File: config.mk
export PLATFORM = asap7
export DESIGN_NAME = pipe_hazard_ctrl_flat
export DESIGN_NICKNAME = d
export VERILOG_FILES = /design/src/rtl/pipe_hazard_ctrl_if.sv /design/src/rtl/pipe_hazard_ctrl.sv /design/src/flat_wrapper.sv
export SDC_FILE = /design/constraint.sdc
export NUM_CORES = 1
export LEC_CHECK = 0
export BUFFER_PORTS_ARGS = -buffer_cell BUFx2_ASAP7_75t_R
export CAP_MARGIN = 10
export CELL_PAD_IN_SITES_DETAIL_PLACEMENT = 1
export CELL_PAD_IN_SITES_GLOBAL_PLACEMENT = 1
export CORE_MARGIN = 1.2
export CORE_UTILIZATION = 47
export CORNER = TC
export CTS_BUF_LIST = BUFx8_ASAP7_75t_R
export DETAILED_ROUTE_END_ITERATION = 8
export GPL_ROUTABILITY_DRIVEN = 0
export GPL_TIMING_DRIVEN = 0
export PLACE_DENSITY_LB_ADDON = 0.1
export SETUP_SLACK_MARGIN = 15.0
export SLEW_MARGIN = 20
export SYNTH_ARGS = -nofsm -noshare
export SYNTH_HDL_FRONTEND = slang
export SYNTH_SLANG_ARGS = --single-unit
File: constraint.sdc
# times in ps, capacitances in fF
create_clock -name clk -period 820 [get_ports clk]
set_input_delay 246 -clock clk [delete_from_list [all_inputs] [get_ports clk]]
set_output_delay 246 -clock clk [all_outputs]
set_load 2 [all_outputs]
File: src/rtl/pipe_hazard_ctrl_if.sv
// Handshake bundle between the pipeline datapath and pipe_hazard_ctrl.
// master: the datapath side. It drives the ID/EX/MEM hazard inputs and receives
//         the stall, flush and MDU status outputs.
// slave:  the controller side.
// CNT_W sets the width of stall_cnt. It must match the controller's CNT_W.
interface pipe_hazard_ctrl_if #(
    parameter int unsigned CNT_W = 16
);
    logic [4:0]       id_rs;
    logic [4:0]       id_rt;
    logic             id_use_rs;
    logic             id_use_rt;
    logic             id_mdu_start;
    logic             id_mdu_div;
    logic [4:0]       ex_rw;
    logic             ex_regwr;
    logic             ex_memtoreg;
    logic [4:0]       mem_rw;
    logic             mem_regwr;
    logic             ex_taken;
    logic             pc_stall;
    logic             ifid_stall;
    logic             ifid_flush;
    logic             idex_bubble;
    logic             mdu_busy;
    logic             mdu_done;
    logic [CNT_W-1:0] stall_cnt;

    modport master (
        output id_rs, id_rt, id_use_rs, id_use_rt, id_mdu_start, id_mdu_div,
        output ex_rw, ex_regwr, ex_memtoreg, mem_rw, mem_regwr, ex_taken,
        input  pc_stall, ifid_stall, ifid_flush, idex_bubble, mdu_busy, mdu_done, stall_cnt
    );

    modport slave (
        input  id_rs, id_rt, id_use_rs, id_use_rt, id_mdu_start, id_mdu_div,
        input  ex_rw, ex_regwr, ex_memtoreg, mem_rw, mem_regwr, ex_taken,
        output pc_stall, ifid_stall, ifid_flush, idex_bubble, mdu_busy, mdu_done, stall_cnt
    );
endinterface

File: src/rtl/pipe_hazard_ctrl.sv
// Pipeline sequencing controller for the 5-stage pipeline around exec.
// - Detects RAW hazards between ID and EX/MEM and stalls PC and IF/ID while
//   bubbling ID/EX.
// - Flushes IF/ID and bubbles ID/EX on a branch or jump taken in EX.
// - Holds a multiply/divide op in ID for the MDU latency. mdu_done pulses on
//   the cycle the op advances.
// - stall_cnt counts pc_stall cycles and saturates at its maximum value.
// Ports: clk, rst_n (asynchronous, active low); bus (pipe_hazard_ctrl_if.slave).
// Config macro PIPE_FWD_EN: define it when exec forwards results. Only
// load-use hazards then stall. When it is undefined, any producer in EX or MEM
// stalls the consumer in ID.
module pipe_hazard_ctrl #(
    parameter int unsigned MUL_CYCLES = 4,
    parameter int unsigned DIV_CYCLES = 32,
    parameter int unsigned CNT_W      = 16
) (
    input logic               clk,
    input logic               rst_n,
    pipe_hazard_ctrl_if.slave bus
);
    localparam logic [1:0] StIdle = 2'd0;
    localparam logic [1:0] StRun  = 2'd1;
    localparam logic [1:0] StDone = 2'd2;

    localparam int unsigned MaxCyc = (DIV_CYCLES > MUL_CYCLES) ? DIV_CYCLES : MUL_CYCLES;
    localparam int unsigned MdW    = $clog2(MaxCyc);

    logic [1:0]       state_q, state_d;
    logic [MdW-1:0]   mdu_cnt_q, mdu_cnt_d;
    logic [CNT_W-1:0] stall_cnt_q, stall_cnt_d;

    logic ex_rs_hit, ex_rt_hit, ex_hit;
    logic load_use, raw_haz;
    logic stall_c, flush_c, bubble_c, busy_c, done_c;

    // Register 0 is hardwired, so a producer writing r0 never creates a hazard.
    assign ex_rs_hit = bus.id_use_rs && (bus.id_rs == bus.ex_rw);
    assign ex_rt_hit = bus.id_use_rt && (bus.id_rt == bus.ex_rw);
    assign ex_hit    = (bus.ex_rw != 5'd0) && (ex_rs_hit || ex_rt_hit);
    assign load_use  = bus.ex_regwr && bus.ex_memtoreg && ex_hit;

`ifdef PIPE_FWD_EN
    logic unused_mem;
    assign unused_mem = ^{bus.mem_rw, bus.mem_regwr};
    assign raw_haz    = load_use;
`else
    logic mem_hit;
    assign mem_hit = bus.mem_regwr && (bus.mem_rw != 5'd0) &&
                     ((bus.id_use_rs && (bus.id_rs == bus.mem_rw)) ||
                      (bus.id_use_rt && (bus.id_rt == bus.mem_rw)));
    assign raw_haz = load_use || (bus.ex_regwr && ex_hit) || mem_hit;
`endif

    always_comb begin
        state_d   = state_q;
        mdu_cnt_d = mdu_cnt_q;
        stall_c   = 1'b0;
        flush_c   = 1'b0;
        bubble_c  = 1'b0;
        busy_c    = 1'b0;
        done_c    = 1'b0;
        // A taken branch outranks everything. In RUN/DONE it is a protocol
        // error, so the MDU op is abandoned and the flush is handled as in IDLE.
        if (bus.ex_taken) begin
            flush_c   = 1'b1;
            bubble_c  = 1'b1;
            state_d   = StIdle;
            mdu_cnt_d = '0;
        end else begin
            case (state_q)
                StIdle: begin
                    if (raw_haz) begin
                        stall_c  = 1'b1;
                        bubble_c = 1'b1;
                    end else if (bus.id_mdu_start) begin
                        stall_c   = 1'b1;
                        bubble_c  = 1'b1;
                        state_d   = StRun;
                        mdu_cnt_d = bus.id_mdu_div ? MdW'(DIV_CYCLES - 1) : MdW'(MUL_CYCLES - 1);
                    end
                end
                StRun: begin
                    busy_c    = 1'b1;
                    stall_c   = 1'b1;
                    bubble_c  = 1'b1;
                    mdu_cnt_d = mdu_cnt_q - MdW'(1);
                    // Leave when this decrement reaches zero. That gives N-1 RUN cycles.
                    if (mdu_cnt_q <= MdW'(1)) begin
                        state_d   = StDone;
                        mdu_cnt_d = '0;
                    end
                end
                StDone: begin
                    done_c  = 1'b1;
                    state_d = StIdle;
                end
                default: begin
                    state_d   = StIdle;
                    mdu_cnt_d = '0;
                end
            endcase
        end
    end

    always_comb begin
        stall_cnt_d = stall_cnt_q;
        if (stall_c && (stall_cnt_q != {CNT_W{1'b1}})) begin
            stall_cnt_d = stall_cnt_q + CNT_W'(1);
        end
    end

    always_ff @(posedge clk or negedge rst_n) begin
        if (!rst_n) begin
            state_q     <= StIdle;
            mdu_cnt_q   <= '0;
            stall_cnt_q <= '0;
        end else begin
            state_q     <= state_d;
            mdu_cnt_q   <= mdu_cnt_d;
            stall_cnt_q <= stall_cnt_d;
        end
    end

    // The outputs are combinational from the inputs, so they are gated by the
    // reset. Otherwise ex_taken could assert a flush while the design is held in reset.
    assign bus.pc_stall    = rst_n & stall_c;
    assign bus.ifid_stall  = rst_n & stall_c;
    assign bus.ifid_flush  = rst_n & flush_c;
    assign bus.idex_bubble = rst_n & bubble_c;
    assign bus.mdu_busy    = rst_n & busy_c;
    assign bus.mdu_done    = rst_n & done_c;
    assign bus.stall_cnt   = stall_cnt_q;
endmodule

File: src/flat_wrapper.sv
// flat-port wrapper written by rule: the top's interface ports become plain ports
module pipe_hazard_ctrl_flat 
#(
    parameter int unsigned MUL_CYCLES = 4,
    parameter int unsigned DIV_CYCLES = 32,
    parameter int unsigned CNT_W      = 16
)
  (clk, rst_n, bus_id_rs, bus_id_rt, bus_id_use_rs, bus_id_use_rt, bus_id_mdu_start, bus_id_mdu_div, bus_ex_rw, bus_ex_regwr, bus_ex_memtoreg, bus_mem_rw, bus_mem_regwr, bus_ex_taken, bus_pc_stall, bus_ifid_stall, bus_ifid_flush, bus_idex_bubble, bus_mdu_busy, bus_mdu_done, bus_stall_cnt);
  pipe_hazard_ctrl_if #(.CNT_W(CNT_W)) bus_i ();
  input logic clk;
  input logic rst_n;
  input wire logic [$bits(bus_i.id_rs)-1:0] bus_id_rs;
  input wire logic [$bits(bus_i.id_rt)-1:0] bus_id_rt;
  input wire logic [$bits(bus_i.id_use_rs)-1:0] bus_id_use_rs;
  input wire logic [$bits(bus_i.id_use_rt)-1:0] bus_id_use_rt;
  input wire logic [$bits(bus_i.id_mdu_start)-1:0] bus_id_mdu_start;
  input wire logic [$bits(bus_i.id_mdu_div)-1:0] bus_id_mdu_div;
  input wire logic [$bits(bus_i.ex_rw)-1:0] bus_ex_rw;
  input wire logic [$bits(bus_i.ex_regwr)-1:0] bus_ex_regwr;
  input wire logic [$bits(bus_i.ex_memtoreg)-1:0] bus_ex_memtoreg;
  input wire logic [$bits(bus_i.mem_rw)-1:0] bus_mem_rw;
  input wire logic [$bits(bus_i.mem_regwr)-1:0] bus_mem_regwr;
  input wire logic [$bits(bus_i.ex_taken)-1:0] bus_ex_taken;
  output wire logic [$bits(bus_i.pc_stall)-1:0] bus_pc_stall;
  output wire logic [$bits(bus_i.ifid_stall)-1:0] bus_ifid_stall;
  output wire logic [$bits(bus_i.ifid_flush)-1:0] bus_ifid_flush;
  output wire logic [$bits(bus_i.idex_bubble)-1:0] bus_idex_bubble;
  output wire logic [$bits(bus_i.mdu_busy)-1:0] bus_mdu_busy;
  output wire logic [$bits(bus_i.mdu_done)-1:0] bus_mdu_done;
  output wire logic [$bits(bus_i.stall_cnt)-1:0] bus_stall_cnt;
  assign bus_i.id_rs = bus_id_rs;
  assign bus_i.id_rt = bus_id_rt;
  assign bus_i.id_use_rs = bus_id_use_rs;
  assign bus_i.id_use_rt = bus_id_use_rt;
  assign bus_i.id_mdu_start = bus_id_mdu_start;
  assign bus_i.id_mdu_div = bus_id_mdu_div;
  assign bus_i.ex_rw = bus_ex_rw;
  assign bus_i.ex_regwr = bus_ex_regwr;
  assign bus_i.ex_memtoreg = bus_ex_memtoreg;
  assign bus_i.mem_rw = bus_mem_rw;
  assign bus_i.mem_regwr = bus_mem_regwr;
  assign bus_i.ex_taken = bus_ex_taken;
  assign bus_pc_stall = bus_i.pc_stall;
  assign bus_ifid_stall = bus_i.ifid_stall;
  assign bus_ifid_flush = bus_i.ifid_flush;
  assign bus_idex_bubble = bus_i.idex_bubble;
  assign bus_mdu_busy = bus_i.mdu_busy;
  assign bus_mdu_done = bus_i.mdu_done;
  assign bus_stall_cnt = bus_i.stall_cnt;
  pipe_hazard_ctrl #(.MUL_CYCLES(MUL_CYCLES), .DIV_CYCLES(DIV_CYCLES), .CNT_W(CNT_W)) u_core (.clk(clk), .rst_n(rst_n), .bus(bus_i));
endmodule
File: asap7_excerpts/config.mk
# Excerpt of asap7/config.mk
# The design's config.mk overrides what is set with ?=.
export DONT_USE_CELLS          = *x1p*_ASAP7* *xp*_ASAP7*
export DONT_USE_CELLS          += SDF* ICG*
export PLACE_DENSITY ?= 0.60
export MIN_ROUTING_LAYER       ?= M2
export MIN_CLK_ROUTING_LAYER   ?= M4
export MAX_ROUTING_LAYER       ?= M7
File: asap7_excerpts/tech.lef
# Excerpt of asap7/lef/asap7_tech_1x_201209.lef
LAYER M2
  TYPE ROUTING ;
  DIRECTION HORIZONTAL ;
  WIDTH 0.018 ;
  PITCH 0.045 0.036 ;
END M2
LAYER M3
  TYPE ROUTING ;
  DIRECTION VERTICAL ;
  PITCH 0.036 ;
  WIDTH 0.018 ;
END M3
LAYER M4
  TYPE ROUTING ;
  DIRECTION HORIZONTAL ;
  PITCH 0.048 ;
  WIDTH 0.024 ;
END M4
LAYER M5
  TYPE ROUTING ;
  DIRECTION VERTICAL ;
  PITCH 0.048 ;
  WIDTH 0.024 ;
END M5
LAYER M6
  TYPE ROUTING ;
  DIRECTION HORIZONTAL ;
  PITCH 0.064 ;
  WIDTH 0.032 ;
END M6
LAYER M7
  TYPE ROUTING ;
  DIRECTION VERTICAL ;
  PITCH 0.064 ;
  WIDTH 0.032 ;
  TYPE ROUTING ;
  DIRECTION VERTICAL ;
END M7
# Excerpt of asap7/lef/asap7sc7p5t_28_R_1x_220121a.lef
SITE asap7sc7p5t
  CLASS CORE ;
  SIZE 0.054 BY 0.270 ;
END asap7sc7p5t
File: asap7_excerpts/setRC.tcl
# Excerpt of asap7/setRC.tcl
# Resistance in kohm and capacitance in fF, per um of wire. Final timing uses extracted values instead.
set_layer_rc -layer M2 -resistance 4.62311E-02 -capacitance 1.84542E-01
set_layer_rc -layer M3 -resistance 3.63251E-02 -capacitance 1.53955E-01
set_layer_rc -layer M4 -resistance 2.03083E-02 -capacitance 1.89434E-01
set_layer_rc -layer M5 -resistance 1.93005E-02 -capacitance 1.71593E-01
set_layer_rc -layer M6 -resistance 1.18619E-02 -capacitance 1.76146E-01
set_layer_rc -layer M7 -resistance 1.25311E-02 -capacitance 1.47030E-01
set_wire_rc -signal -resistance 3.23151E-02 -capacitance 1.73323E-01
set_wire_rc -clock -resistance 5.13971E-02 -capacitance 1.44549E-01
File: asap7_excerpts/cells.lib
/* Excerpt of the cell library that the flow read, with its values unchanged. Cells: for some kinds
   of gate, the type with the most instances after synthesis of the first run. It also covers part
   of the worst setup path after synthesis of the first run. Delay tables are given for some arcs of
   that path, cut to the rows and columns near its slews and loads. Where several tables fit an
   arc's edges, the slowest sets its delay; tables that set no delay on this path are left out. The
   other tables are samples, cut to their first index points. All files have the units and
   conditions of the first. Other cells, attributes and tables are omitted. */
/* asap7/lib/NLDM/asap7sc7p5t_AO_RVT_TT_nldm_211120.lib.gz */
library (asap7sc7p5t_AO_RVT_TT_nldm_211120) {
  delay_model : table_lookup;
  capacitive_load_unit (1,ff);
  leakage_power_unit : "1pW";
  time_unit : "1ps";
  voltage_unit : "1V";
  input_threshold_pct_fall : 50;
  input_threshold_pct_rise : 50;
  nom_temperature : 25;
  nom_voltage : 0.7;
  output_threshold_pct_fall : 50;
  output_threshold_pct_rise : 50;
  slew_lower_threshold_pct_fall : 10;
  slew_lower_threshold_pct_rise : 10;
  slew_upper_threshold_pct_fall : 90;
  slew_upper_threshold_pct_rise : 90;
  operating_conditions (PVT_0P7V_25C) {
    process : 1;
    temperature : 25;
    voltage : 0.7;
  }
  lu_table_template (delay_template_7x7_x1) {
    variable_1 : input_net_transition;
    variable_2 : total_output_net_capacitance;
  }
  cell (AO221x1_ASAP7_75t_R) {
    area : 0.1458;
    pin (Y) {
      direction : output;
      function : "(A1 * A2) + (B1 * B2) + (C)";
      timing () {
        related_pin : "B2";
        timing_sense : positive_unate;
        timing_type : combinational;
        when : "(A1 * !A2 * B1 * !C)";
        cell_rise (delay_template_7x7_x1) {
          index_1 ("10, 20");
          index_2 ("0.72, 1.44, 2.88");
          values ( \
            "24.0313, 27.7765, 34.2354", \
            "26.2454, 29.9758, 36.4479" \
          );
        }
      }
    }
    pin (A1) {
      direction : input;
      capacitance : 0.47191;
      rise_capacitance : 0.464921;
      fall_capacitance : 0.47191;
    }
    pin (A2) {
      direction : input;
      capacitance : 0.437606;
      rise_capacitance : 0.435392;
      fall_capacitance : 0.437606;
    }
    pin (B1) {
      direction : input;
      capacitance : 0.517836;
      rise_capacitance : 0.517645;
      fall_capacitance : 0.517836;
    }
    pin (B2) {
      direction : input;
      capacitance : 0.484954;
      rise_capacitance : 0.484954;
      fall_capacitance : 0.479405;
    }
    pin (C) {
      direction : input;
      capacitance : 0.481658;
      rise_capacitance : 0.475252;
      fall_capacitance : 0.481658;
    }
  }
}
/* asap7/lib/NLDM/asap7sc7p5t_INVBUF_RVT_TT_nldm_220122.lib.gz */
library (asap7sc7p5t_INVBUF_RVT_TT_nldm_211120) {
  lu_table_template (delay_template_7x7_x1) {
    variable_1 : input_net_transition;
    variable_2 : total_output_net_capacitance;
  }
  cell (BUFx2_ASAP7_75t_R) {
    area : 0.0729;
    pin (Y) {
      direction : output;
      function : "A";
      timing () {
        related_pin : "A";
        timing_sense : positive_unate;
        timing_type : combinational;
        cell_rise (delay_template_7x7_x1) {
          index_1 ("10, 20, 40");
          index_2 ("1.44, 2.88, 5.76, 11.52");
          values ( \
            "18.9382, 22.2233, 28.3809, 39.8884", \
            "22.2077, 25.515, 31.5351, 43.0399", \
            "27.6291, 31.04, 37.1229, 48.6769" \
          );
        }
      }
    }
    pin (A) {
      direction : input;
      capacitance : 0.534279;
      rise_capacitance : 0.534279;
      fall_capacitance : 0.53423;
    }
  }
  cell (INVx1_ASAP7_75t_R) {
    area : 0.04374;
    leakage_power () {
      value : 51.1588;
    }
    pin (Y) {
      direction : output;
      function : "!A";
    }
    pin (A) {
      direction : input;
      capacitance : 0.619928;
      rise_capacitance : 0.619928;
      fall_capacitance : 0.619647;
    }
  }
}
/* asap7/lib/NLDM/asap7sc7p5t_SEQ_RVT_TT_nldm_220123.lib */
library (asap7sc7p5t_SEQ_RVT_TT_nldm_220123) {
  power_lut_template (passive_power_template_7x1) {
    variable_1 : input_transition_time;
  }
  cell (DFFASRHQNx1_ASAP7_75t_R) {
    area : 0.37908;
    leakage_power () {
      value : 288.555;
    }
    pin (QN) {
      direction : output;
      function : "IQN";
    }
    pin (CLK) {
      direction : input;
      capacitance : 0.462899;
      rise_capacitance : 0.462899;
      fall_capacitance : 0.461096;
      internal_power () {
        when : "(!D * !RESETN * !SETN * !QN)";
        rise_power (passive_power_template_7x1) {
          index_1 ("5, 10, 20");
          values ( \
            "0.267014, 0.264108, 0.259228" \
          );
        }
      }
    }
    pin (D) {
      direction : input;
      capacitance : 0.561679;
      rise_capacitance : 0.561679;
      fall_capacitance : 0.558755;
    }
    pin (RESETN) {
      direction : input;
      capacitance : 0.73979;
      rise_capacitance : 0.73979;
      fall_capacitance : 0.737324;
    }
    pin (SETN) {
      direction : input;
      capacitance : 1.07945;
      rise_capacitance : 1.07724;
      fall_capacitance : 1.07945;
    }
    ff (IQN,IQNN) {
      clear : "!SETN";
      clocked_on : "CLK";
      next_state : "!D";
      preset : "!RESETN";
    }
  }
}
/* asap7/lib/NLDM/asap7sc7p5t_SIMPLE_RVT_TT_nldm_211120.lib.gz */
library (asap7sc7p5t_SIMPLE_RVT_TT_nldm_211120) {
  lu_table_template (delay_template_7x7_x1) {
    variable_1 : input_net_transition;
    variable_2 : total_output_net_capacitance;
  }
  power_lut_template (power_template_7x7_x1) {
    variable_1 : input_transition_time;
    variable_2 : total_output_net_capacitance;
  }
  cell (AND3x1_ASAP7_75t_R) {
    area : 0.08748;
    leakage_power () {
      value : 100.76;
    }
    pin (Y) {
      direction : output;
      function : "(A * B * C)";
      timing () {
        related_pin : "B";
        timing_sense : positive_unate;
        timing_type : combinational;
        cell_rise (delay_template_7x7_x1) {
          index_1 ("20, 40, 80");
          index_2 ("0.72, 1.44, 2.88, 5.76");
          values ( \
            "26.3619, 30.0796, 36.5231, 48.3377", \
            "30.2558, 34.1009, 40.6426, 52.5282", \
            "36.0929, 39.9638, 46.6283, 58.6928" \
          );
        }
      }
    }
    pin (A) {
      direction : input;
      capacitance : 0.589755;
      rise_capacitance : 0.589102;
      fall_capacitance : 0.589755;
    }
    pin (B) {
      direction : input;
      capacitance : 0.553015;
      rise_capacitance : 0.553015;
      fall_capacitance : 0.541101;
    }
    pin (C) {
      direction : input;
      capacitance : 0.55229;
      rise_capacitance : 0.55229;
      fall_capacitance : 0.539277;
    }
  }
  cell (XNOR2x2_ASAP7_75t_R) {
    area : 0.16038;
    leakage_power () {
      value : 236.537;
    }
    pin (Y) {
      direction : output;
      function : "(A * B) + (!A * !B)";
      timing () {
        related_pin : "A";
        timing_sense : negative_unate;
        timing_type : combinational;
        when : "!B";
        cell_rise (delay_template_7x7_x1) {
          index_1 ("5, 10");
          index_2 ("1.44, 2.88");
          values ( \
            "28.9337, 32.2517", \
            "30.276, 33.5852" \
          );
        }
      }
      internal_power () {
        related_pin : "B";
        when : "!A";
        rise_power (power_template_7x7_x1) {
          index_1 ("5, 10");
          index_2 ("1.44, 2.88, 5.76");
          values ( \
            "0.489691, 0.497529, 0.505231", \
            "0.485732, 0.493245, 0.500665" \
          );
        }
      }
    }
    pin (A) {
      direction : input;
      capacitance : 0.972655;
      rise_capacitance : 0.968393;
      fall_capacitance : 0.972655;
    }
    pin (B) {
      direction : input;
      capacitance : 0.940348;
      rise_capacitance : 0.940348;
      fall_capacitance : 0.83577;
    }
  }
}
== Word level (Yosys, flattened, before mapping) ==
Index checks and enable logic that the tools add are counted.

* Flip-flop bits (word level): 23
* Logic and storage cells: 63

* $add $sub $neg: 2
* Magnitude comparators: 1
* Eq/ne operators: 11
* Muxes and demuxes: 21
* Bitwise gates (word level): 5
* Reductions and logical operators: 20

{| class="wikitable"
|+ Operators by type and width
! cell !! count
|-
| $mux 5 || 5
|-
| $eq 5x5->1 || 4
|-
| $add 16x1->16 const B || 1
|-
| $ne 16x16->1 const B || 1
|-
| $pmux 5 s3 || 1
|-
| $logic_and 1x1->1 || 11
|-
| $reduce_bool 5->1 || 2
|-
| $mux 1 || 9
|-
| $mux 2 || 4
|-
| $ne 3x3->1 const B || 2
|-
| $reduce_and 3->1 || 2
|-
| $and 1x1->1 || 5
|-
| $le 5x1->1 const B || 1
|-
| $sub 5x1->5 const B || 1
|-
| $logic_or 1x1->1 || 4
|-
| $pmux 2 s2 || 1
|-
| $ne 3x2->1 const B || 1
|-
| $eq 2x1->1 const B || 1
|-
| $eq 2x2->1 const B || 1
|-
| $logic_not 2->1 || 1
|-
| $ne 2x2->1 const B || 1
|-
| $pmux 1 s2 || 1
|}

== Depth between registers and ports, before layout ==
Gate-level depths: netlist of the first run.

* Depth in word-level cells: 11
* Mapped depth: 8
* Gate-level depth less buffers: 6

== Least setup slack after synthesis of the first run ==
Ideal clock, no wire load.

* Path kind: input port to output port
* Start: in bus_mem_rw[4]
* End: out bus_pc_stall
* Arrival time: 482.4 ps
* Path slack: 91.6 ps
* Stages on the path: 8
* Path buffers: 3
* Path through: XNOR2x2 AND4x1 AO32x1 AO221x1 BUFx2 BUFx2 AND3x1 BUFx2

* Cells in the longest elaborated chain, start to end: 9
* Elaborated cells between the ends (all ways): 13
* Classes of those cells: eq/ne (2); mux (3); bitwise (1); reduce/logical (7)

{| class="wikitable"
|+ Ends and longest elaborated chain
! element !! RTL line !! RTL
|-
| from (decl) || flat_wrapper.sv:21 || <nowiki>input wire logic [$bits(bus_i.mem_rw)-1:0] bus_mem_rw;</nowiki>
|-
| $eq 5x5->1 (on tied branches) || pipe_hazard_ctrl.sv:49, pipe_hazard_ctrl.sv:50 ||
|-
| $logic_and 1x1->1 (on tied branches) || pipe_hazard_ctrl.sv:49, pipe_hazard_ctrl.sv:50 ||
|-
| $logic_or 1x1->1 || pipe_hazard_ctrl.sv:49 || <nowiki>((bus.id_use_rs && (bus.id_rs == bus.mem_rw)) ||</nowiki>
|-
| $logic_and 1x1->1 * || pipe_hazard_ctrl.sv:48 || <nowiki>assign mem_hit = bus.mem_regwr && (bus.mem_rw != 5'd0) &&</nowiki>
|-
| $logic_or 1x1->1 * || pipe_hazard_ctrl.sv:51 || <nowiki>assign raw_haz = load_use || (bus.ex_regwr && ex_hit) || mem_hit;</nowiki>
|-
| $mux 1 * || pipe_hazard_ctrl.sv:72 || <nowiki>if (raw_haz) begin</nowiki>
|-
| $pmux 1 s2 * || pipe_hazard_ctrl.sv:70 || <nowiki>case (state_q)</nowiki>
|-
| $mux 1 * || pipe_hazard_ctrl.sv:64 || <nowiki>if (bus.ex_taken) begin</nowiki>
|-
| $and 1x1->1 * || -- ||
|-
| to (decl) || flat_wrapper.sv:24 || <nowiki>output wire logic [$bits(bus_i.pc_stall)-1:0] bus_pc_stall;</nowiki>
|}

Every way passes the cells marked *; elsewhere a longest branch is shown, timed or not.

== Worst setup path after layout of the first run ==
* Start: in bus_mem_rw[2]
* End: out bus_pc_stall

* Cells in the longest elaborated chain, start to end: 9
* Elaborated cells between the ends (all ways): 13
* Classes of those cells: eq/ne (2); mux (3); bitwise (1); reduce/logical (7)

{| class="wikitable"
|+ Ends and longest elaborated chain
! element !! RTL line !! RTL
|-
| $eq 5x5->1 (on tied branches) || pipe_hazard_ctrl.sv:49, pipe_hazard_ctrl.sv:50 ||
|-
| $logic_and 1x1->1 (on tied branches) || pipe_hazard_ctrl.sv:49, pipe_hazard_ctrl.sv:50 ||
|-
| $logic_or 1x1->1 || pipe_hazard_ctrl.sv:49 ||
|-
| $logic_and 1x1->1 * || pipe_hazard_ctrl.sv:48 ||
|-
| $logic_or 1x1->1 * || pipe_hazard_ctrl.sv:51 ||
|-
| $mux 1 * || pipe_hazard_ctrl.sv:72 ||
|-
| $pmux 1 s2 * || pipe_hazard_ctrl.sv:70 ||
|-
| $mux 1 * || pipe_hazard_ctrl.sv:64 ||
|-
| $and 1x1->1 * || pipe_hazard_ctrl.sv:126 || <nowiki>assign bus.pc_stall = rst_n & stall_c;</nowiki>
|}

Marked as above.

== Use of the excerpt's cells after synthesis of the first run ==
{| class="wikitable"
|+ Instances and area
! cell type !! count !! area (um^2)
|-
| INVx1 || 26 || 1.137
|-
| XNOR2x2 || 24 || 3.849
|-
| DFFASRHQNx1 || 23 || 8.719
|-
| AND3x1 || 10 || 0.875
|-
| BUFx2 || 4 || 0.292
|-
| AO221x1 || 1 || 0.146
|-
| other types (29) || 84 || 9.856
|-
| total || 172 || 24.873
|}

== Worst setup path after synthesis of the first run, arc by arc ==
Ideal clock, no wire load.

* Path kind: input port to output port
* Arrival at the input port: 246.0 ps

{| class="wikitable"
|+ Arc by arc
! cell type !! timing arc !! transitions !! slew at the input (ps) !! load capacitance (fF) !! arc delay (ps)
|-
| XNOR2x2 || A->Y || fall->rise || 0.0 || 0.57 || 25.6
|-
| AND4x1 || D->Y || rise->rise || 8.9 || 0.44 || 28.7
|-
| AO32x1 || B1->Y || rise->rise || 12.3 || 1.32 || 28.4
|-
| AO221x1 || B2->Y || rise->rise || 18.8 || 0.53 || 25.0
|-
| BUFx2 || A->Y || rise->rise || 12.1 || 5.36 || 28.2
|-
| BUFx2 || A->Y || rise->rise || 27.2 || 7.29 || 36.6
|-
| AND3x1 || B->Y || rise->rise || 35.7 || 2.53 || 38.2
|-
| BUFx2 || A->Y || rise->rise || 28.4 || 2.00 || 25.8
|}

* Arrival time: 482.4 ps
* Data required time: 574.0 ps
* Path slack: 91.6 ps

==> results of run 1 <==
synthesized netlist by cell type, drive strengths merged (2+ instances only):
| library cell | n |
|---|---|
| AND2 | 10 |
| AND3 | 15 |
| AND4 | 12 |
| AND5 | 2 |
| AO21 | 7 |
| AOI21 | 2 |
| AOI22 | 2 |
| AOI221 | 2 |
| BUF | 5 |
| DFFASRHQN | 23 |
| INV | 26 |
| NAND2 | 4 |
| NOR2 | 3 |
| OA21 | 5 |
| OR3 | 3 |
| OR4 | 4 |
| OR5 | 3 |
| XNOR2 | 35 |
stage by stage:
stage / power [mW] / util / instances
after CTS: 0.1554 / 0.6264 / 300
after detailed placement: 0.1321 / 0.6148 / 296
final: 0.1548 / 0.6264 / 300
after global routing: 0.1612 / 0.6264 / 300
after global placement: 0.1308 / 0.6148 / 296
after floorplan: 0.1105 / - / 194
final timing paths:
check                                                 to  cells past startpoint  slack (ps)
worst min register to register   u_core.bus.stall_cnt[3]                      1          62
worst max-delay path                        bus_pc_stall                     10          42
min in group asynchronous       u_core.bus.stall_cnt[14]                      1         217
max in group asynchronous            u_core.mdu_cnt_q[3]                      1         578
worst min-delay path             u_core.bus.stall_cnt[3]                      1          62
worst max register to register  u_core.bus.stall_cnt[13]                      7         453
area by class of cell:
| cell class | instances | area, µm² | share of cell area |
|---|---|---|---|
| Sequential cell | 23 | 8.719 | 0.2761 |
| Timing Repair Buffer | 50 | 3.645 | 0.1154 |
| Inverter | 26 | 1.137 | 0.03601 |
| Buffer | 5 | 0.4374 | 0.01385 |
| Multi-Input combinational cell | 117 | 14.54 | 0.4603 |
| Clock buffer | 3 | 0.5249 | 0.01662 |
| Clock inverter | 1 | 0.05832 | 0.001847 |
| Tap cell | 52 | 1.516 | 0.04801 |
| Tie cell | 23 | 1.006 | 0.03186 |
registers in the layout, indices dropped and copies added (netlist names):
name,flops
u_core.mdu_cnt_q,5
u_core.state_q,2
u_core.bus.stall_cnt,16
cells in the final DEF (no fill, tap or decap), types with 4 or more instances in the layout:
cell	netlist	final
AND2x2	8	8
AND3x1	10	10
AND3x2	5	5
AND4x1	7	7
AND4x2	5	5
AO21x1	6	6
BUFx2	4	54
DFFASRHQNx1	23	23
INVx1	26	26
NAND2x1	4	4
OA21x2	5	5
TIEHIx1	1	23
XNOR2x1	11	11
XNOR2x2	24	24
per-layer routing:
metal  vias up  global-route usage  routed length [µm]
M7           -                   0                   0
M6           0                   0                   0
M5           0             0.02886                  35
M4          34             0.02819                  49
M3          96              0.1484                 254
M2        1015              0.1408                 181
M1         698                   -                   -
cells by family (layout without fill, tap and decap cells):
family | count (synthesis) | in the layout | share of synthesized area
compound gates | 25 | 25 | 0.1213
xor+xnor | 35 | 35 | 0.2321
buf+inv | 31 | 85 | 0.06331
flops | 23 | 23 | 0.3505
other cells | 1 | 23 | 0.001758
simple gates | 57 | 57 | 0.2309
power by group:
part | total [mW] | switching (mW) | internal [mW]
Clock | 0.0236 | 0.0108 | 0.0128
Combinational | 0.0685 | 0.0330 | 0.0354
Sequential | 0.0626 | 0.0149 | 0.0477
==> metrics, run 1 <==
slew at the pin closest to its max-slew limit=118.0 ps; CP bufs+invs=5; top cells by area, synth=DFFASRHQNx1, XNOR2x2, XNOR2x1; CTS tree=done; Synth area leader=DFFASRHQNx1; worst-path fanout max=10; Setup TNS=0 ps; latest clock arrival within the worst-skew pair=46 ps; Overall Global Routing Usage=0.07120; Critical Path AT=532 ps; fin worst setup slack=approximately 42 ps; setup bufs post-CTS=0; Post-Place Cell Area=31.00 µm²; global-route wire length before repair=846 µm; delay-heaviest family, CP=buffers and inverters; WP data required=574 ps; # port buffers=50; CTS max path bufs=2; initial drt markers=32; RSZ-0062 raised after global routing=no; Setup WS pre-CTS=42.55 ps; maxcap violations=0; FF-to-FF Start=u_core.bus.stall_cnt[2]; Vias=1843; first drt pass iteration count=4; routed len/inst=1.733 µm; vias in the first global route=1918; Post-Syn Area per Cell=between 0.1 and 0.15 µm²; gr ovfl total=0; FFs w/ async S/R, synth=1.000; total leakage power=21.59 nW; HPWL after detailed placement=roughly 430 µm; Core Region=50.42 µm²; Crit. End Element=primary output; # rows=26; Die H=about 9.7 µm; skew final=2.068 ps; Remaining DRCs=0; CP max stage delay=about 43 ps; Distinct cells, synth=35; TritonCTS buffer count=3; clk sink count=23; Cell Pwr Density=4901 mW/mm²; VDD IR max=roughly 1200 µV; Synth-to-Final Area Change=26.97%; worst hold start=u_core.bus.stall_cnt[3]; Detail Route Antenna Nets=0; #FFs+latches synth=23; Startpoint Class=input pin; final hold viol count=0; CP max-delay cell=BUFx2; fillers=~410; mapped cell area=24.87 µm²; Max-slew headroom=0.6314; Fmax=1.285 GHz; sequential fraction of the synthesis area=0.3505; outcome=complete, no violations; CTS clock-pin slew for the worst setup and hold paths=17 ps; Synth Instances=172; antenna fix cells=0; final setup violation count=0; largest net degree at the start of global routing=29; synth warn=1; hold_ws=between 60 and 70 ps; minimum clock period=a little under 800 ps; Min-Delay Path Class=register to register; drt via density=approximately 6; period utilization=0.9491; Ports=52; Root Buffer Master=BUFx8; CTS resizes=0; die area=93.59 µm²; hold buffer count at CTS=0; area share of the largest cell type after synthesis=0.3505; Crit Path Class=input pin to primary output; Starting Density=0.4933; H-Tree Depth=1; Critical Path Start=bus_mem_rw[2]; Post-layout nets=279; final instance area=31.58 µm²; Die Width=9.674 µm; CP cell instances=BUFx2 > XNOR2x2 > AND4x1 > AO32x1 > AO221x1 > BUFx2 > BUFx2 > AND3x1 > BUFx2 > BUFx2; top_reg_cell synth=DFFASRHQNx1; ratio of cells with drive above 1 in the final layout=0.4516; Most common cell on crit path=BUFx2; fin. max-slew vios=0; WL final=520 µm
No activity file was read; power rests on OpenSTA's default activity.
==> run 2, diff against run 1 <==
--- a/config.mk
+++ b/config.mk
@@ -5,15 +5,15 @@
 export SDC_FILE = /design/constraint.sdc
 export NUM_CORES = 1
 export LEC_CHECK = 0
-export BUFFER_PORTS_ARGS = -buffer_cell BUFx2_ASAP7_75t_R
 export CAP_MARGIN = 10
 export CELL_PAD_IN_SITES_DETAIL_PLACEMENT = 1
 export CELL_PAD_IN_SITES_GLOBAL_PLACEMENT = 1
 export CORE_MARGIN = 1.2
-export CORE_UTILIZATION = 47
+export CORE_UTILIZATION = 51
 export CORNER = TC
 export CTS_BUF_LIST = BUFx8_ASAP7_75t_R
 export DETAILED_ROUTE_END_ITERATION = 8
+export DONT_BUFFER_PORTS = 1
 export GPL_ROUTABILITY_DRIVEN = 0
 export GPL_TIMING_DRIVEN = 0
 export PLACE_DENSITY_LB_ADDON = 0.1
==> run 2 against run 1 <==
Power shrank 9.7%. Sequential power is essentially flat. Clock power is essentially flat. Critical path depth shrank 2. Largest cell class unchanged. Design area shrank 12%. Non-clock buffer count shrank 50. Global-route usage is essentially flat. Sequential share of layout area grew 3.7 points. Combinational power shrank 22%. Worst hold slack lost 0.92 ps.
==> metrics, run 2 (synthesis gave the netlist of run 1 again) <==
outcome=complete, no violations; Fmax=between 1 and 1.5 GHz; skew final=2.336 ps; vias in the first global route=1707; Synth-to-Final Area Change=12.08%; first drt pass iteration count=3; Vias=roughly 1.6k; CTS clock-pin slew for the worst setup and hold paths=17 ps; Crit Path Class=input pin to primary output; gr ovfl total=0; Cell Pwr Density=5015 mW/mm²; global-route wire length before repair=811 µm; ratio of cells with drive above 1 in the final layout=0.3131; initial drt markers=43; fin. max-slew vios=0; period utilization=0.9111; setup bufs post-CTS=0; final setup violation count=0; Ports=52; Die Width=9.383 µm; filler-free cell count of the finished design=roughly 250; Post-layout nets=229; worst-path fanout max=10; final instance area=~28 µm²; CP cell instances=XNOR2x2 > AND4x1 > AO32x1 > AO221x1 > BUFx2 > BUFx2 > AND3x1 > BUFx2; Sequential Area=between 8 and 9 µm²; Post-Place Cell Area=27.29 µm²; Most common cell on crit path=BUFx2; worst hold stages=1; HPWL after detailed placement=roughly 420 µm; final hold viol count=0; Root Buffer Master=BUFx8; latest clock arrival within the worst-skew pair=45 ps; slew at the pin closest to its max-slew limit=about 60 ps; Overall Global Routing Usage=0.07165; most common cell after layout, fill and taps aside=INVx1; area of the multi-input gates=between 10 and 15 µm²; # rows=25; CP bufs+invs=3; CP max stage delay=41 ps; Remaining DRCs=0; CTS tree=done; H-Tree Depth=1; clk sink count=23; CTS resizes=0; WP depth=8; Hold Path Sink=u_core.bus.stall_cnt[15]; Inst Count DP=244; antenna fix cells=0; maxcap violations=0; minimum clock period=747.1 ps; most frequent cells in the layout=INVx1, XNOR2x2, DFFASRHQNx1, TIEHIx1, XNOR2x1; RSZ-0062 raised after global routing=no; hold buffer count at CTS=0; Die H=9.383 µm; CP max-delay cell=BUFx2; die area=88.04 µm²; Startpoint Class=input pin; total leakage power=roughly 18 nW; Detail Route Antenna Nets=0; Critical Path AT=between 500 and 600 ps; FF-to-FF End=u_core.bus.stall_cnt[13]; routed len/inst=~2 µm; r2r worst-path depth=7; FF-to-FF Start=u_core.bus.stall_cnt[2]; fillers=about 330; Core Region=46.66 µm²; Max-slew headroom=0.8133; final core utilization=0.5975; flop-to-flop setup slack=about 450 ps; Starting Density=0.5331; worst hold start=u_core.bus.stall_cnt[15]; Min-Delay Path Class=register to register; delay-heaviest family, CP=buffers and inverters; CTS max path bufs=2; # port buffers=0; VDD IR max=1384 µV; drt via density=6.597; Crit. End Element=primary output; Setup TNS=0 ps; largest net degree at the start of global routing=29; TritonCTS buffer count=3; max FFs per register=16; WL final=approximately 500 µm; WP data required=574 ps
==> run 2: cell types whose count changed in the layout (fill, tap and decap cells not counted) <==
cell	change
BUFx2	-50
==> run 2: layer usage <==
| layer | GRT usage | vias up | wire length, µm |
|---|---|---|---|
| M7 | 0 | - | 0 |
| M6 | 0 | 0 | 0 |
| M5 | 0.02232 | 0 | 28 |
| M4 | 0.04149 | 26 | 62 |
| M3 | 0.1547 | 112 | 250 |
| M2 | 0.1287 | 899 | 155 |
| M1 | - | 599 | - |
==> run 2: power breakdown <==
part	leakage, nW	internal (mW)	switching, mW	total [mW]
Combinational	12.9	0.0255	0.0282	0.0537
Sequential	4.09	0.0477	0.0148	0.0626
Clock	0.767	0.0128	0.0107	0.0235
==> run 2: how the worst max path moves through the flow <==
stage / startpoint / end / slack, ps
after floorplan: bus_mem_rw[4] / bus_pc_stall / 92
after global placement: bus_id_rt[2] / bus_pc_stall / 71
after detailed placement: bus_mem_rw[4] / bus_pc_stall / 71
after CTS: bus_id_rt[2] / bus_pc_stall / 71
after global routing: bus_mem_rw[4] / bus_pc_stall / 62
final: bus_mem_rw[4] / bus_pc_stall / 73
==> run 2: per-stage QoR <==
stage               setup WS, ps  hold slack [ps]  total power, mW
floorplan                  91.56            56.94           0.1105
global placement           71.06            58.85           0.1156
detailed placement         71.10            61.27           0.1176
CTS                        70.76            60.90           0.1409
global route               62.39            62.36           0.1452
finish                     72.87            60.66           0.1398
==> run 2: area by class of cell <==
type | instances | area share
clock inverter | 1 | 0.002092
clock buffer | 3 | 0.01883
multi-input combinational | 117 | 0.5214
sequential | 23 | 0.3128
buffer | 5 | 0.01569
tie | 23 | 0.03609
inverter | 26 | 0.04079
tap | 50 | 0.05230
==> run 3, diff against run 2 <==
--- a/config.mk
+++ b/config.mk
@@ -16,7 +16,7 @@
 export DONT_BUFFER_PORTS = 1
 export GPL_ROUTABILITY_DRIVEN = 0
 export GPL_TIMING_DRIVEN = 0
-export PLACE_DENSITY_LB_ADDON = 0.1
+export PLACE_DENSITY_LB_ADDON = 0.15
 export SETUP_SLACK_MARGIN = 15.0
 export SLEW_MARGIN = 20
 export SYNTH_ARGS = -nofsm -noshare
==> run 3 against run 2 <==
First-iteration DRC count is 58% higher. Core utilization stayed put. Routed wire length is 4.8% higher. Register-to-register slack worse by 3 ps. Worst hold slack hardly changed. Final cell count stayed put. Via count is 2.5% higher. Setup slack worse by 2.1 ps. Global-route usage is 0.29 points higher. Clock skew is 0.12 ps higher. Critical endpoint unchanged. Largest power group unchanged.
==> metrics, run 3 (synthesis gave the netlist of run 1 again) <==
outcome=complete, no violations; TritonCTS buffer count=3; Remaining DRCs=0; die area=88.04 µm²; CP max-delay cell=BUFx2; CTS tree=done; Fmax=1.335 GHz; Synth-to-Final Area Change=12.08%; slew at the pin closest to its max-slew limit=59.36 ps; Max-slew headroom=0.8145; largest net degree at the start of global routing=29; Post-layout nets=229; hold buffer count at CTS=0; CP cell instances=XNOR2x2 > AND4x1 > AO32x1 > AO221x1 > BUFx2 > BUFx2 > AND3x1 > BUFx2; fin. max-slew vios=0; total leakage power=17.76 nW; Ports=52; most common cell after layout, fill and taps aside=INVx1; Setup TNS=0 ps; worst hold start=u_core.bus.stall_cnt[15]; routed len/inst=between 2 and 2.5 µm; Vias=1677; period utilization=0.9137; Crit Path Class=input pin to primary output; max FFs per register=16; final hold viol count=0; Critical Path AT=503 ps; most frequent cells in the layout=INVx1, XNOR2x2, DFFASRHQNx1, TIEHIx1, XNOR2x1; clk sink count=23; Min-Delay Path Class=register to register; CP max stage delay=42 ps; Overall Global Routing Usage=0.07454; H-Tree Depth=1; global-route wire length before repair=835 µm; gr ovfl total=0; Cell Pwr Density=5026 mW/mm²; # rows=25; CTS max path bufs=2; FF-to-FF Start=u_core.bus.stall_cnt[2]; latest clock arrival within the worst-skew pair=46 ps; Die H=9.383 µm; HPWL after detailed placement=between 400 and 500 µm; Critical Path Start=bus_id_rt[2]; drt via density=6.762; WL final=around 520 µm; initial drt markers=68; antenna fix cells=0; final setup violation count=0; M3 Routed Length=around 260 µm; Starting Density=0.5331; VDD IR max=1177 µV; WP data required=574 ps; wl on M2=167 µm; ratio of cells with drive above 1 in the final layout=0.3131; Startpoint Class=input pin; maxcap violations=0; first drt pass iteration count=4; Most common cell on crit path=BUFx2; CTS resizes=0; setup bufs post-CTS=0; skew final=2.453 ps; # port buffers=0; Detail Route Antenna Nets=0; Crit. End Element=primary output; worst-path fanout max=10; Core Region=46.66 µm²; fin worst setup slack=70.73 ps; Die Width=around 9.4 µm; Root Buffer Master=BUFx8; minimum clock period=749.3 ps; RSZ-0062 raised after global routing=no; vias in the first global route=roughly 1.7k; M4 Wirelength=roughly 61 µm; Setup WS pre-CTS=71.70 ps; CTS clock-pin slew for the worst setup and hold paths=16 ps
==> run 3: cell counts in the layout (fill, tap and decap cells not counted) <==
Identical to the previous run, type by type.
==> run 3: power by group <==
| group | internal [mW] | total (mW) | switching [mW] |
|---|---|---|---|
| clock | 0.0128 | 0.0236 | 0.0107 |
| combinational | 0.0255 | 0.0538 | 0.0283 |
| sequential | 0.0477 | 0.0627 | 0.0150 |
==> run 3: worst paths after layout <==
kind,endpoint,slack [ps],cells after the start
setup / recovery,bus_pc_stall,71,8
hold / removal,u_core.bus.stall_cnt[15],61,1
hold reg to reg,u_core.bus.stall_cnt[15],61,1
min in group asynchronous,u_core.bus.stall_cnt[12],175,0
setup reg to reg,u_core.bus.stall_cnt[13],449,7
max in group asynchronous,u_core.bus.stall_cnt[13],630,0
==> run 3: per-layer routing <==
metal,part of all wire,global-route usage,up-vias
M1,-,-,597
M2,0.32,0.1407,937
M3,0.51,0.1562,116
M4,0.12,0.03776,27
M5,0.052,0.02766,0
M6,0,0,0
M7,0,0,-
==> run 3: layout make-up <==
cell class | instances | area (µm²)
fill | 328 | 18.78
inverter | 26 | 1.137
tap | 50 | 1.458
clock inverter | 1 | 0.05832
multi-input combinational | 117 | 14.54
sequential | 23 | 8.719
clock buffer | 3 | 0.5249
buffer | 5 | 0.4374
tie | 23 | 1.006
==> run 3: critical path: cells and delay by family <==
family / cells / cell delay (ps)
simple gates: 2 / 71
xor+xnor: 1 / 27
buf+inv: 3 / 101
compound gates: 2 / 56
==> run 3: through the flow <==
stage                 util  area [µm²]  power, mW  instances  hold WS (ps)
floorplan                -       25.84     0.1105        194         56.94
global placement    0.5850       27.29     0.1156        244         58.97
detailed placement  0.5850       27.29     0.1176        244         60.60
CTS                 0.5975       27.88     0.1410        248         60.11
global route        0.5975       27.88     0.1454        248         62.55
finish              0.5975       27.88     0.1401        248         60.66
